<file path="config.mk">
export PLATFORM = ihp-sg13g2
export DESIGN_NAME = nram_clr_mux
export DESIGN_NICKNAME = d
export VERILOG_FILES = /design/src/rtl/nram_pkg.sv /design/src/rtl/nram_clr_mux_core.sv /design/src/rtl/nram_clr_mux.sv
export SDC_FILE = /design/constraint.sdc
export NUM_CORES = 1
export LEC_CHECK = 0
export BUFFER_PORTS_ARGS = -buffer_cell sg13g2_buf_2
export CAP_MARGIN = 10
export CORE_MARGIN = 24
export CORE_UTILIZATION = 40
export DETAILED_ROUTE_END_ITERATION = 12
export PLACE_DENSITY_LB_ADDON = 0.3
export SETUP_SLACK_MARGIN = 0.1
export SYNTH_ARGS = -nofsm -noshare
export SYNTH_HDL_FRONTEND = slang
export SYNTH_HIERARCHICAL = 1
export SYNTH_SLANG_ARGS = --single-unit
</file>
<file path="constraint.sdc">
create_clock -name clk -period 2.2 [get_ports clk]
set_input_delay 0 -clock clk [delete_from_list [all_inputs] [get_ports clk]]
set_output_delay 0 -clock clk [all_outputs]
set_load 0.01 [all_outputs]
</file>
<file path="src/rtl/nram_pkg.sv">
// Shared definitions for the clearable scratch RAM: controller state encoding,
// the parity helper and the read-latency legality check.
package nram_pkg;

    // Controller states: INIT runs the clear engine, RUN accepts user accesses.
    typedef enum logic [0:0] {
        ST_INIT = 1'b0,
        ST_RUN  = 1'b1
    } nram_state_t;

    // Widest data word the parity helper accepts; callers zero-extend into it.
    localparam int PAR_VEC_W = 64;

    // Even parity bit of a word: the bit that makes the total count of ones even.
    function automatic logic even_parity(input logic [PAR_VEC_W-1:0] d);
        return ^d;
    endfunction

    // Only one or two cycles of read latency are implemented.
    function automatic bit rd_lat_legal(input int lat);
        return (lat == 1) || (lat == 2);
    endfunction

endpackage

</file>
<file path="src/rtl/nram_clr_mux_core.sv">
// Storage array with write-first bypass and a one- or two-stage read pipeline.
// Out-of-range writes are dropped; out-of-range reads return an all-zero word
// (data and parity bit both 0, so no parity error is flagged).
module nram_clr_mux_core
    import nram_pkg::*;
#(
    parameter int DATA_W = 8,
    parameter int WORD_W = 8,
    parameter int ADDR_W = 6,
    parameter int DEPTH  = 64,
    parameter int RD_LAT = 1,
    parameter bit PAR_EN = 1'b0
) (
    input  logic              clk,
    input  logic              rst,
    input  logic              wen,
    input  logic [ADDR_W-1:0] waddr,
    input  logic [WORD_W-1:0] wdata,
    input  logic              ren,
    input  logic [ADDR_W-1:0] raddr,
    output logic [DATA_W-1:0] q,
    output logic              qvalid,
    output logic              perr
);

    localparam logic [ADDR_W:0] DEPTH_L = (ADDR_W+1)'(DEPTH);

    if (!rd_lat_legal(RD_LAT)) begin : g_bad_lat
        $error("nram_clr_mux_core: RD_LAT must be 1 or 2");
    end

    logic [WORD_W-1:0] mem_r [DEPTH];

    logic              wr_in_range_s;
    logic              rd_in_range_s;
    logic [WORD_W-1:0] rd_word_s;
    logic              fd_v_s;
    logic [WORD_W-1:0] fd_w_s;
    logic              fd_perr_s;

    logic [DATA_W-1:0] q_r;
    logic              qvalid_r;
    logic              perr_r;

    assign wr_in_range_s = ({1'b0, waddr} < DEPTH_L);
    assign rd_in_range_s = ({1'b0, raddr} < DEPTH_L);

    // Array write port; the array itself is cleared by the controller, not by reset.
    always_ff @(posedge clk) begin
        if (wen && wr_in_range_s) begin
            mem_r[waddr] <= wdata;
        end
    end

    // Read word selection: out-of-range -> zero, same-address write -> new data, else array.
    always_comb begin
        rd_word_s = '0;
        if (!rd_in_range_s) begin
            rd_word_s = '0;
        end else if (wen && (waddr == raddr)) begin
            rd_word_s = wdata;
        end else begin
            rd_word_s = mem_r[raddr];
        end
    end

    if (RD_LAT == 2) begin : g_lat2
        logic              s1_v_r;
        logic [WORD_W-1:0] s1_w_r;

        // Extra pipeline stage; flushed by reset so in-flight reads vanish.
        always_ff @(posedge clk or posedge rst) begin
            if (rst) begin
                s1_v_r <= 1'b0;
                s1_w_r <= '0;
            end else begin
                s1_v_r <= ren;
                s1_w_r <= rd_word_s;
            end
        end

        assign fd_v_s = s1_v_r;
        assign fd_w_s = s1_w_r;
    end else begin : g_lat1
        assign fd_v_s = ren;
        assign fd_w_s = rd_word_s;
    end

    // With parity stored in the top bit, a good word XORs to zero across all bits.
    assign fd_perr_s = PAR_EN ? (^fd_w_s) : 1'b0;

    // Output stage: data held between reads, valid and parity flag pulse per read.
    always_ff @(posedge clk or posedge rst) begin
        if (rst) begin
            q_r      <= '0;
            qvalid_r <= 1'b0;
            perr_r   <= 1'b0;
        end else begin
            qvalid_r <= fd_v_s;
            perr_r   <= fd_v_s & fd_perr_s;
            if (fd_v_s) begin
                q_r <= fd_w_s[DATA_W-1:0];
            end
        end
    end

    assign q      = q_r;
    assign qvalid = qvalid_r;
    assign perr   = perr_r;

endmodule

</file>
<file path="src/rtl/nram_clr_mux.sv">
// Clearable single-clock scratch RAM. After reset, or when io_CLR is seen in RUN,
// the clear engine writes zero to every word (one per cycle) before accesses
// are accepted again. Optional feature macro: NRAM_PARITY_EN adds a stored
// even-parity bit per word, with error injection via io_PINJ and checking on io_PERR.
module nram_clr_mux
    import nram_pkg::*;
#(
    parameter int DATA_W = 8,
    parameter int ADDR_W = 6,
    parameter int DEPTH  = 64,
    parameter int RD_LAT = 1
) (
    input  logic              clk,
    input  logic              reset,
    input  logic [DATA_W-1:0] io_D,
    input  logic [ADDR_W-1:0] io_WADD,
    input  logic              io_WEN,
    input  logic [ADDR_W-1:0] io_RADD,
    input  logic              io_REN,
    input  logic              io_CLR,
    input  logic              io_PINJ,
    output logic [DATA_W-1:0] io_Q,
    output logic              io_QVALID,
    output logic              io_READY,
    output logic              io_PERR
);

`ifdef NRAM_PARITY_EN
    localparam int WORD_W = DATA_W + 1;
    localparam bit PAR_EN = 1'b1;
`else
    localparam int WORD_W = DATA_W;
    localparam bit PAR_EN = 1'b0;
`endif

    localparam logic [ADDR_W:0] LAST_ADDR = (ADDR_W+1)'(DEPTH - 1);

    nram_state_t       state_r;
    nram_state_t       state_nxt_s;
    logic [ADDR_W-1:0] clr_cnt_r;
    logic [ADDR_W-1:0] clr_cnt_nxt_s;
    logic              ready_r;
    logic              clr_last_s;

    logic [WORD_W-1:0] user_word_s;
    logic              core_wen_s;
    logic [ADDR_W-1:0] core_waddr_s;
    logic [WORD_W-1:0] core_wdata_s;
    logic              core_ren_s;

`ifdef NRAM_PARITY_EN
    assign user_word_s = {even_parity(PAR_VEC_W'(io_D)) ^ io_PINJ, io_D};
`else
    logic unused_pinj_s;
    assign user_word_s   = io_D;
    assign unused_pinj_s = io_PINJ;
`endif

    assign clr_last_s = ({1'b0, clr_cnt_r} == LAST_ADDR);

    // State, clear counter and READY registers.
    always_ff @(posedge clk or posedge reset) begin
        if (reset) begin
            state_r   <= ST_INIT;
            clr_cnt_r <= '0;
            ready_r   <= 1'b0;
        end else begin
            state_r   <= state_nxt_s;
            clr_cnt_r <= clr_cnt_nxt_s;
            ready_r   <= (state_nxt_s == ST_RUN);
        end
    end

    // Next state and next clear address: INIT leaves after writing the last word.
    always_comb begin
        state_nxt_s   = state_r;
        clr_cnt_nxt_s = '0;
        case (state_r)
            ST_INIT: begin
                if (clr_last_s) begin
                    state_nxt_s   = ST_RUN;
                    clr_cnt_nxt_s = '0;
                end else begin
                    state_nxt_s   = ST_INIT;
                    clr_cnt_nxt_s = clr_cnt_r + ADDR_W'(1);
                end
            end
            ST_RUN: begin
                clr_cnt_nxt_s = '0;
                if (io_CLR) begin
                    state_nxt_s = ST_INIT;
                end else begin
                    state_nxt_s = ST_RUN;
                end
            end
            default: begin
                state_nxt_s   = ST_INIT;
                clr_cnt_nxt_s = '0;
            end
        endcase
    end

    // Array port mux: the clear engine owns the write port in INIT, the user in RUN.
    always_comb begin
        core_wen_s   = 1'b0;
        core_waddr_s = '0;
        core_wdata_s = '0;
        core_ren_s   = 1'b0;
        case (state_r)
            ST_INIT: begin
                core_wen_s   = 1'b1;
                core_waddr_s = clr_cnt_r;
                core_wdata_s = '0;
                core_ren_s   = 1'b0;
            end
            ST_RUN: begin
                core_wen_s   = io_WEN;
                core_waddr_s = io_WADD;
                core_wdata_s = user_word_s;
                core_ren_s   = io_REN;
            end
            default: begin
                core_wen_s   = 1'b0;
                core_waddr_s = '0;
                core_wdata_s = '0;
                core_ren_s   = 1'b0;
            end
        endcase
    end

    nram_clr_mux_core #(
        .DATA_W (DATA_W),
        .WORD_W (WORD_W),
        .ADDR_W (ADDR_W),
        .DEPTH  (DEPTH),
        .RD_LAT (RD_LAT),
        .PAR_EN (PAR_EN)
    ) u_core (
        .clk    (clk),
        .rst    (reset),
        .wen    (core_wen_s),
        .waddr  (core_waddr_s),
        .wdata  (core_wdata_s),
        .ren    (core_ren_s),
        .raddr  (io_RADD),
        .q      (io_Q),
        .qvalid (io_QVALID),
        .perr   (io_PERR)
    );

    assign io_READY = ready_r;

endmodule
</file>
==> metrics.cfg, run 1 <==
[hold_path]
hold_path.class=in -> reg

[worst_setup_path]
cp-endpoint=u_core/mem_r[44][1]
worst-r2r-setup-slack_ns=0.17
crit_top_cell=mux2_1
cp_slowest_cell=nand2_1
worstSetupStartpointType=flip-flop
cp.required_ns=2.41
path_cells=mux2_1 > nor2b_1 > nand2_1 > nor2_1 > buf_1 > mux2_1
crit_path_end_kind=flip-flop
worstSetupPathType=reg -> reg
r2r-start=io_READY
r2r_cells=6
regToRegEndpoint=u_core/mem_r[44][1]
cpPeakStageDelay_ns=0.47
crit_path_start=io_READY
crit_arrival_ns=2.24
crit_fanout=8

[yosys]
synth_flop_cell=dfrbpq_1
yosys.area_share.simple=0.0387
seq_area_frac_synth=0.565
syn_inst=1700
synth_seq_cells=528
synth_comb_area_leader=multiplexers
synth_compound_area_frac=0.0145
yosysWarnings=4
netlist_area_um2=45800
postSynthAreaPerCell_um2=26.9
synth.distinct_cells=38
synth-xor-area-share=0.00317
synth.area.mux_share=0.328

[sta]
setup_viol=0
timing.fmax_ghz=0.494
hold_viol_final=0
finalMaxSlewViolations=0
drv_fanout=1
relSlewSlack=0.817
tightest_slew_ns=0.460
grt_setup_unrepaired=yes
timing.final.crit_share=0.921
clock_skew_ns=0.00936
layout_min_cycle_time_ns=2.03
tns_ns=0

[die]
tap_cells=0
coreArea_um2=112000
die_x_um=386
initial_core_util=0.407
rows=88
ios=37
die_h_um=386
die_area_um2=149000

[clocking]
clockRootBuffer=buf_16
cts_tree=done
numCtsBuffers=83
clock-sinks=528
clk_pin_slew_worst_paths_ns=0.02
clk_latency_ns=0.34
clockBufferDepth=3
cts_max_level=4

[finish]
nets=2413
area_growth_pct=18.2
drive_gt1_frac=0.0888
fin_area_um2=54100
final_cells=2399
fillers=5978
diodes=0

[place]
io_buffer_count=34
dp_hpwl_um=63000
place_area_um2=49600
place_inst=2294
gp_congestion=0.484

[grt]
grt_max_degree=17
antenna_found_initial=0
gr-total-overflow=0
grt_pass1_vias=16000
grt_pass1_wl_um=129000
grt_use_total=0.0766

[status]
violations=fanout limit
status=complete, but fails checks

[power]
power_frac_clock=0.409
power_leakage_nw=4020
pwr-share-comb=0.026
p_switching_mw=3.32
p_per_area_nw_per_um2=426
swShare=0.144
p_total_mw=23.0
p_int_mw=19.7
seq_power_share=0.564
ir_drop_mv=4.79

[drt]
wl_metal3_um=40400
drt_pass1_iterations=5
drt_iter0_markers=703
wl_metal2_um=46400
wl_metal4_um=1150
drc=0
wl_per_cell_um=36.6
num_vias=14600
drt_wl_total_um=87900
vias_per_cell=6.11
detail-route-antenna-nets=0

[job]
drv_cap=0

[power by group through the flow]
stage | Sequential, mW | Clock, mW | Combinational [mW]
floorplan | 13.1 | 0 | 0.511
global placement | 13.1 | 0 | 0.589
CTS | 13.0 | 9.49 | 0.594
detailed placement | 13.1 | 0 | 0.589
global route | 13.0 | 9.85 | 0.652
finish | 13.0 | 9.42 | 0.609
[logic make-up (layout without fill, tap and decap cells)]
logic type | after synthesis | count (layout)
AO/OA/AOI/OAI | 67 | 67
other | 2 | 513
multiplexers | 678 | 678
flip-flops | 528 | 528
AND/OR/NAND/NOR | 206 | 206
XOR/XNOR | 10 | 10
buffers and inverters | 209 | 397
[registers in the layout, summed over array words and instances (netlist names)]
register / count
clr_cnt_r: 6
io_READY: 1
u_core/mem_r: 512
u_core/q: 8
u_core/qvalid: 1
[per-layer routing]
layer,up-vias,global-route usage,share of wire
Metal1,7603,-,-
Metal2,6884,0.182,0.53
Metal3,159,0.129,0.46
Metal4,2,0.000338,0.013
Metal5,-,0,0.00013
[worst min-delay path by stage]
stage | startpoint | to | slack [ns] | cells past startpoint
floorplan | io_REN | u_core/qvalid | 0.10 | 1
global placement | io_CLR | io_READY | 0.19 | 3
detailed placement | io_CLR | io_READY | 0.20 | 3
CTS | io_RADD[4] | u_core/q[2] | 0.002 | 3
global route | io_RADD[4] | u_core/q[2] | 0.03 | 3
finish | io_D[0] | u_core/mem_r[63][0] | 0.05 | 3
[critical path: cells and delay by family, from the launching register on]
kind                   cells  cell delay [ns]
and+or+nand+nor            3             0.83
muxes                      2             0.52
buffers and inverters      1             0.31
DFF                        1             0.25
[stage by stage]
step,setup WS [ns],util,hold slack [ns]
floorplan,0.566,-,0.100
CTS,0.133,0.481,0.00208
finish,0.174,0.482,0.0507
global placement,0.242,0.441,0.185
global route,0.0113,0.482,0.0349
detailed placement,0.176,0.441,0.196
[repair_timing]
| action | in CTS | in global routing |
|---|---|---|
| resized for setup | 0 | 1 |
| setup buffers | 0 | 4 |
| endpoints found under the setup margin | 0 | 148 |
| endpoints found under the hold margin | 5 | 0 |
| hold buffers | 4 | 0 |
[cell usage after synthesis (17+ instances only)]
| library cell | count | area share |
|---|---|---|
| nand2b_1 | 17 | 0.0034 |
| o21ai_1 | 28 | 0.0055 |
| buf_2 | 84 | 0.017 |
| buf_1 | 72 | 0.011 |
| mux2_1 | 541 | 0.21 |
| nor2b_1 | 19 | 0.0038 |
| dfrbpq_1 | 528 | 0.56 |
| and2_1 | 21 | 0.0042 |
| nor2_1 | 82 | 0.013 |
| a21oi_1 | 20 | 0.0040 |
| buf_8 | 26 | 0.013 |
| nand2_1 | 23 | 0.0036 |
| mux4_1 | 136 | 0.11 |
[cell type report]
class                           instances  area (µm²)  area share
Timing Repair Buffer                  292        2490      0.0459
Tie cell                              513        3720      0.0688
Clock buffer                           97        4400      0.0813
Inverter                                8        43.5    0.000805
Multi-Input combinational cell        961       17600       0.325
Sequential cell                       528       25900       0.478
[layout by cell type, fill, tap and decap left out, types with 4 or more instances in the layout]
cell type	instances
buf_2	92
nor2_1	81
nand2b_1	17
nor2b_1	19
dlygate4sd3_1	4
nand3b_1	5
a21oi_1	20
nand3_1	14
dfrbpq_1	528
inv_1	8
and2_1	21
nand2_1	23
buf_8	6
a221oi_1	5
nor3_1	4
o21ai_1	28
buf_4	9
mux4_1	136
tiehi	512
buf_16	97
mux2_1	541
xnor2_1	7
a22oi_1	11
buf_1	181
Note: power is estimated with default switching activity, not from simulation.
==> inputs of run 2 (changes only) <==
--- a/config.mk
+++ b/config.mk
@@ -5,11 +5,11 @@
 export SDC_FILE = /design/constraint.sdc
 export NUM_CORES = 1
 export LEC_CHECK = 0
-export BUFFER_PORTS_ARGS = -buffer_cell sg13g2_buf_2
 export CAP_MARGIN = 10
 export CORE_MARGIN = 24
 export CORE_UTILIZATION = 40
 export DETAILED_ROUTE_END_ITERATION = 12
+export DONT_BUFFER_PORTS = 1
 export PLACE_DENSITY_LB_ADDON = 0.3
 export SETUP_SLACK_MARGIN = 0.1
 export SYNTH_ARGS = -nofsm -noshare
==> run 2 against run 1 <==
  * The flow finishes with violations (hold timing, fanout limit)
  * Routed wire length down 2.0%
  * Design area down 1.6%
  * Die area unchanged
  * Critical endpoint is now u_core/mem_r[33][5]
  * Core utilization down 0.77 points
==> metrics.cfg, run 2 (same netlist as run 1, synthesis figures left out) <==
[clocking]
clockRootBuffer=buf_16
numCtsBuffers=83
clockBufferDepth=3
cts_max_level=4
cts_resized=0
cts_tree=done
clk_latency_ns=0.34
clk_pin_slew_worst_paths_ns=0.02
clock-sinks=528

[worst_setup_path]
regToRegEndpoint=u_core/mem_r[33][5]
crit_arrival_ns=2.19
cpPeakStageDelay_ns=0.31
cp.required_ns=2.41
r2r-start=io_READY
worst-r2r-setup-slack_ns=0.22
crit_fanout=8
worstSetupPathType=reg -> reg
worstSetupStartpointType=flip-flop
cp_slowest_cell=nor2_1
path_cells=buf_1 > mux2_1 > nor2_1 > nand2_1 > nor2_1 > buf_2 > mux2_1
r2r_cells=7
crit_path_end_kind=flip-flop

[finish]
drive_gt1_frac=0.0688
diodes=0
largest_reg_flops=512
area_growth_pct=16.3
nets=2310
fillers=5993
largest_register=u_core/mem_r
mostFrequentLayoutCells=mux2_1 (541), dfrbpq_1 (528), tiehi (512), mux4_1 (136), buf_1 (126)
final_common_cell=mux2_1
utilization=0.474

[hold_path]
hold_path_depth=3
hold_path.class=in -> reg
min_from=io_RADD[5]
whs_endpoint=u_core/q[2]

[grt]
grt_pass1_vias=15900
grt_pass1_wl_um=127000
grt_use_total=0.0755
gr-total-overflow=0
grt_max_degree=114
antenna_found_initial=0

[sta]
hold_viol_final=3
clock_skew_ns=0.00864
grt_setup_unrepaired=no
tns_ns=0
layout_min_cycle_time_ns=1.98
tightest_slew_ns=0.408
setup_viol=0
hold_slack_ns=-0.0450
timing.final.crit_share=0.900
timing.fmax_ghz=0.505
fin_ws_ns=0.219
drv_fanout=1
finalMaxSlewViolations=0
relSlewSlack=0.837

[drt]
drc=0
num_vias=14400
vias_per_cell=6.25
drt_wl_total_um=86100
wl_per_cell_um=37.5
detail-route-antenna-nets=0
drt_pass1_iterations=5
drt_iter0_markers=591

[power]
power_leakage_nw=4060
swShare=0.139
p_total_mw=22.8
p_switching_mw=3.17
p_int_mw=19.7
seq_power_share=0.569
power_frac_clock=0.413
ir_drop_mv=6.78
pwr-share-comb=0.018
p_per_area_nw_per_um2=429

[job]
drv_cap=0

[die]
rows=88
die_x_um=386
die_area_um2=149000
coreArea_um2=112000
tap_cells=0
initial_core_util=0.407
ios=37
die_h_um=386

[place]
pre_cts_slack_ns=0.179
io_buffer_count=0
dp_hpwl_um=56900
gp_congestion=0.475

[status]
status=complete, but fails checks
violations=hold timing, fanout limit

==> run 2: how the worst max path moves through the flow <==
stage                     startpoint                  end  slack (ns)  depth (start not counted)
after CTS                   io_READY  u_core/mem_r[57][5]        0.15                          7
after global placement      io_READY  u_core/mem_r[57][7]        0.14                          7
after floorplan             io_READY          u_core/q[5]        0.57                         13
after detailed placement    io_READY  u_core/mem_r[57][2]        0.18                          7
final                       io_READY  u_core/mem_r[33][5]        0.22                          7
after global routing        io_READY  u_core/mem_r[33][6]        0.11                          7
==> run 2: layout make-up <==
cell class	count	area [µm²]	share of cell area
Clock buffer	97	4400	0.0826
Inverter	8	43.5	0.000818
Multi-Input combinational cell	961	17600	0.330
Sequential cell	528	25900	0.486
Tie cell	513	3720	0.0699
Timing Repair Buffer	189	1630	0.0306
==> run 2: repair_timing <==
item                                    4_1_cts  5_1_grt
hold buffers                                 10        0
endpoints found under the setup margin        0        6
setup buffers                                 0        3
endpoints found under the hold margin        27        0
==> run 2: critical path: cells and delay by family, from the launching register on <==
kind          cells  cell delay [ns]
buf+inv           2             0.38
flops             1             0.27
mux               2             0.49
simple gates      3             0.71
==> run 2: routing by layer <==
metal / GRT usage / vias to the layer above / routed length, µm
Metal5: 0 / - / 0
Metal4: 0.000564 / 0 / 1280
Metal3: 0.132 / 166 / 41300
Metal2: 0.173 / 6799 / 43600
Metal1: - / 7389 / -
==> run 2: through the flow <==
stage	area, µm²	instances
finish	53300	2296
global route	53300	2296
CTS	53200	2293
detailed placement	48700	2186
global placement	48700	2186
floorplan	49500	2211
==> run 2: power groups by stage <==
stage	registers [mW]	clock network [mW]	logic [mW]
floorplan	13.1	0	0.511
global placement	13.1	0	0.413
detailed placement	13.1	0	0.411
CTS	13.0	9.50	0.427
global route	13.0	9.84	0.467
finish	13.0	9.42	0.422
==> inputs of run 3 (changes only) <==
--- a/config.mk
+++ b/config.mk
@@ -12,6 +12,7 @@
 export DONT_BUFFER_PORTS = 1
 export PLACE_DENSITY_LB_ADDON = 0.3
 export SETUP_SLACK_MARGIN = 0.1
+export SLEW_MARGIN = 15
 export SYNTH_ARGS = -nofsm -noshare
 export SYNTH_HDL_FRONTEND = slang
 export SYNTH_HIERARCHICAL = 1
==> constraint.sdc (replaced) <==
create_clock -name clk -period 2.2 [get_ports clk]
set_input_delay 0.33 -clock clk [delete_from_list [all_inputs] [get_ports clk]]
set_output_delay 0.33 -clock clk [all_outputs]
set_load 0.01 [all_outputs]
==> run 3 against run 2 <==
  * The run ends with fanout limit unresolved
  * Cell count fell by 0.30%
  * Critical path type unchanged
  * Core utilization fell by 0.13 points
  * Critical path depth rose by 1
  * Combinational power fell by 3%
  * Register-to-register slack improved by 0.08 ns
  * Setup slack improved by 0.080 ns
==> metrics.cfg, run 3 (same netlist as run 1, synthesis figures left out) <==
[status]
status=complete, but fails checks
violations=fanout limit

[grt]
gr-total-overflow=0
grt_pass1_wl_um=125000
antenna_found_initial=0
grtUsagemetal2=0.175
gr-usage-metal3=0.127
gr-max-usage-layer=Metal2
grt_pass1_vias=15600
grt.metal4_usage=0.000986
grt_use_total=0.0746
grt_max_degree=114

[worst_setup_path]
crit_fanout=8
worstSetupPathType=reg -> reg
crit_path_end_kind=flip-flop
path_cells=buf_2 > buf_1 > a21o_1 > buf_1 > nand2_1 > nor2_1 > buf_2 > mux2_1
crit_arrival_ns=2.11
cpLargestDelayFamily=buffers and inverters
cp.required_ns=2.41
path_buf_inv=4
worstSetupStartpointType=flip-flop
cpPeakStageDelay_ns=0.25
cp_slowest_cell=dfrbpq_1

[place]
pre_cts_slack_ns=0.182
gp_congestion=0.475
dp_hpwl_um=56700
io_buffer_count=0

[clocking]
clk_pin_slew_worst_paths_ns=0.02
clk_latency_ns=0.34
numCtsBuffers=83
clockBufferDepth=3
clock-sinks=528
cts_tree=done
cts_max_level=4
clockRootBuffer=buf_16

[power]
p_switching_mw=3.16
power_frac_clock=0.413
p_int_mw=19.7
p_per_area_nw_per_um2=430
pwr-share-comb=0.018
power_leakage_nw=4070
swShare=0.138
ir_drop_mv=8.98
seq_power_share=0.569
p_total_mw=22.8

[drt]
wl_per_cell_um=37.2
drc=0
drt_pass1_iterations=5
vias_per_cell=6.21
drt_iter0_markers=559
num_vias=14200
drt_wl_total_um=85100
detail-route-antenna-nets=0

[finish]
utilization=0.473
area_growth_pct=16.0
largest_reg_flops=512
drive_gt1_frac=0.0708
largest_register=u_core/mem_r
mostFrequentLayoutCells=mux2_1 (541), dfrbpq_1 (528), tiehi (512), mux4_1 (136), buf_1 (128)
seq_area_um2=25900
diodes=0
fillers=5998
nets=2303
multi_input_area_um2=17600
final_common_cell=mux2_1

[sta]
grt_setup_unrepaired=no
setup_viol=0
drv_fanout=1
fin_ws_ns=0.299
tightest_slew_ns=0.402
clock_skew_ns=0.0147
timing.final.crit_share=0.864
layout_min_cycle_time_ns=1.90
finalMaxSlewViolations=0
timing.fmax_ghz=0.526
hold_viol_final=0
tns_ns=0
relSlewSlack=0.840

[die]
die_area_um2=149000
coreArea_um2=112000
ios=37
die_h_um=386
tap_cells=0
initial_core_util=0.407
die_x_um=386
rows=88

[job]
drv_cap=0

[hold_path]
hold_path.class=in -> reg

[run 3: cell types whose count changed in the layout (fill, tap and decap cells not counted)]
cell and delta:
buf_2 +1, dlygate4sd3_1 -10, nand2_2 +2, buf_4 +2, nor2b_2 +1, buf_8 -2
buf_1 +2, nor2b_1 -1, nand2_1 -2
[run 3: layout make-up]
| class | instances | area share |
|---|---|---|
| Sequential cell | 528 | 0.487 |
| Multi-Input combinational cell | 961 | 0.332 |
| Clock buffer | 97 | 0.0828 |
| Tie cell | 513 | 0.0701 |
| Timing Repair Buffer | 182 | 0.0277 |
| Inverter | 8 | 0.000820 |
[run 3: final timing paths]
| path | cells past startpoint | slack [ns] | from | endpoint |
|---|---|---|---|---|
| worst max-delay path | 8 | 0.30 | io_READY | u_core/mem_r[36][2] |
| min in group asynchronous | 1 | 0.15 | reset | u_core/q[5] |
| max in group asynchronous | 2 | 1.73 | reset | u_core/q[0] |
| worst min-delay path | 2 | 0.13 | io_CLR | io_READY |
| worst min register to register | 1 | 0.31 | u_core/mem_r[49][0] | u_core/mem_r[49][0] |
| worst max register to register | 8 | 0.30 | io_READY | u_core/mem_r[36][2] |
[run 3: per-layer routing]
layer | wire length (µm) | up-vias
Metal5 | 0 | -
Metal1 | - | 7365
Metal2 | 44200 | 6687
Metal3 | 39600 | 163
Metal4 | 1260 | 0
[run 3: power groups by stage]
stage                     Sequential, mW  Clock [mW]  Combinational, mW
after floorplan                     13.1           0              0.511
after global placement              13.1           0              0.409
after detailed placement            13.1           0              0.412
after CTS                           13.0        9.50              0.411
after global routing                13.0        9.87              0.453
final                               13.0        9.42              0.408
[run 3: stage by stage]
stage               cells  area [µm²]  hold WS [ns]
floorplan            2211       49500         0.294
global placement     2191       48700         0.308
detailed placement   2191       48700         0.309
CTS                  2288       53100        0.0689
global route         2289       53100        0.0944
finish               2289       53100         0.132
[run 3: what timing repair did]
action,4_1_cts,5_1_grt
setup buffers,0,1
hold endpoints to repair,0,0
hold buffers,0,0
setup endpoints to repair,0,62
resized for setup,0,6
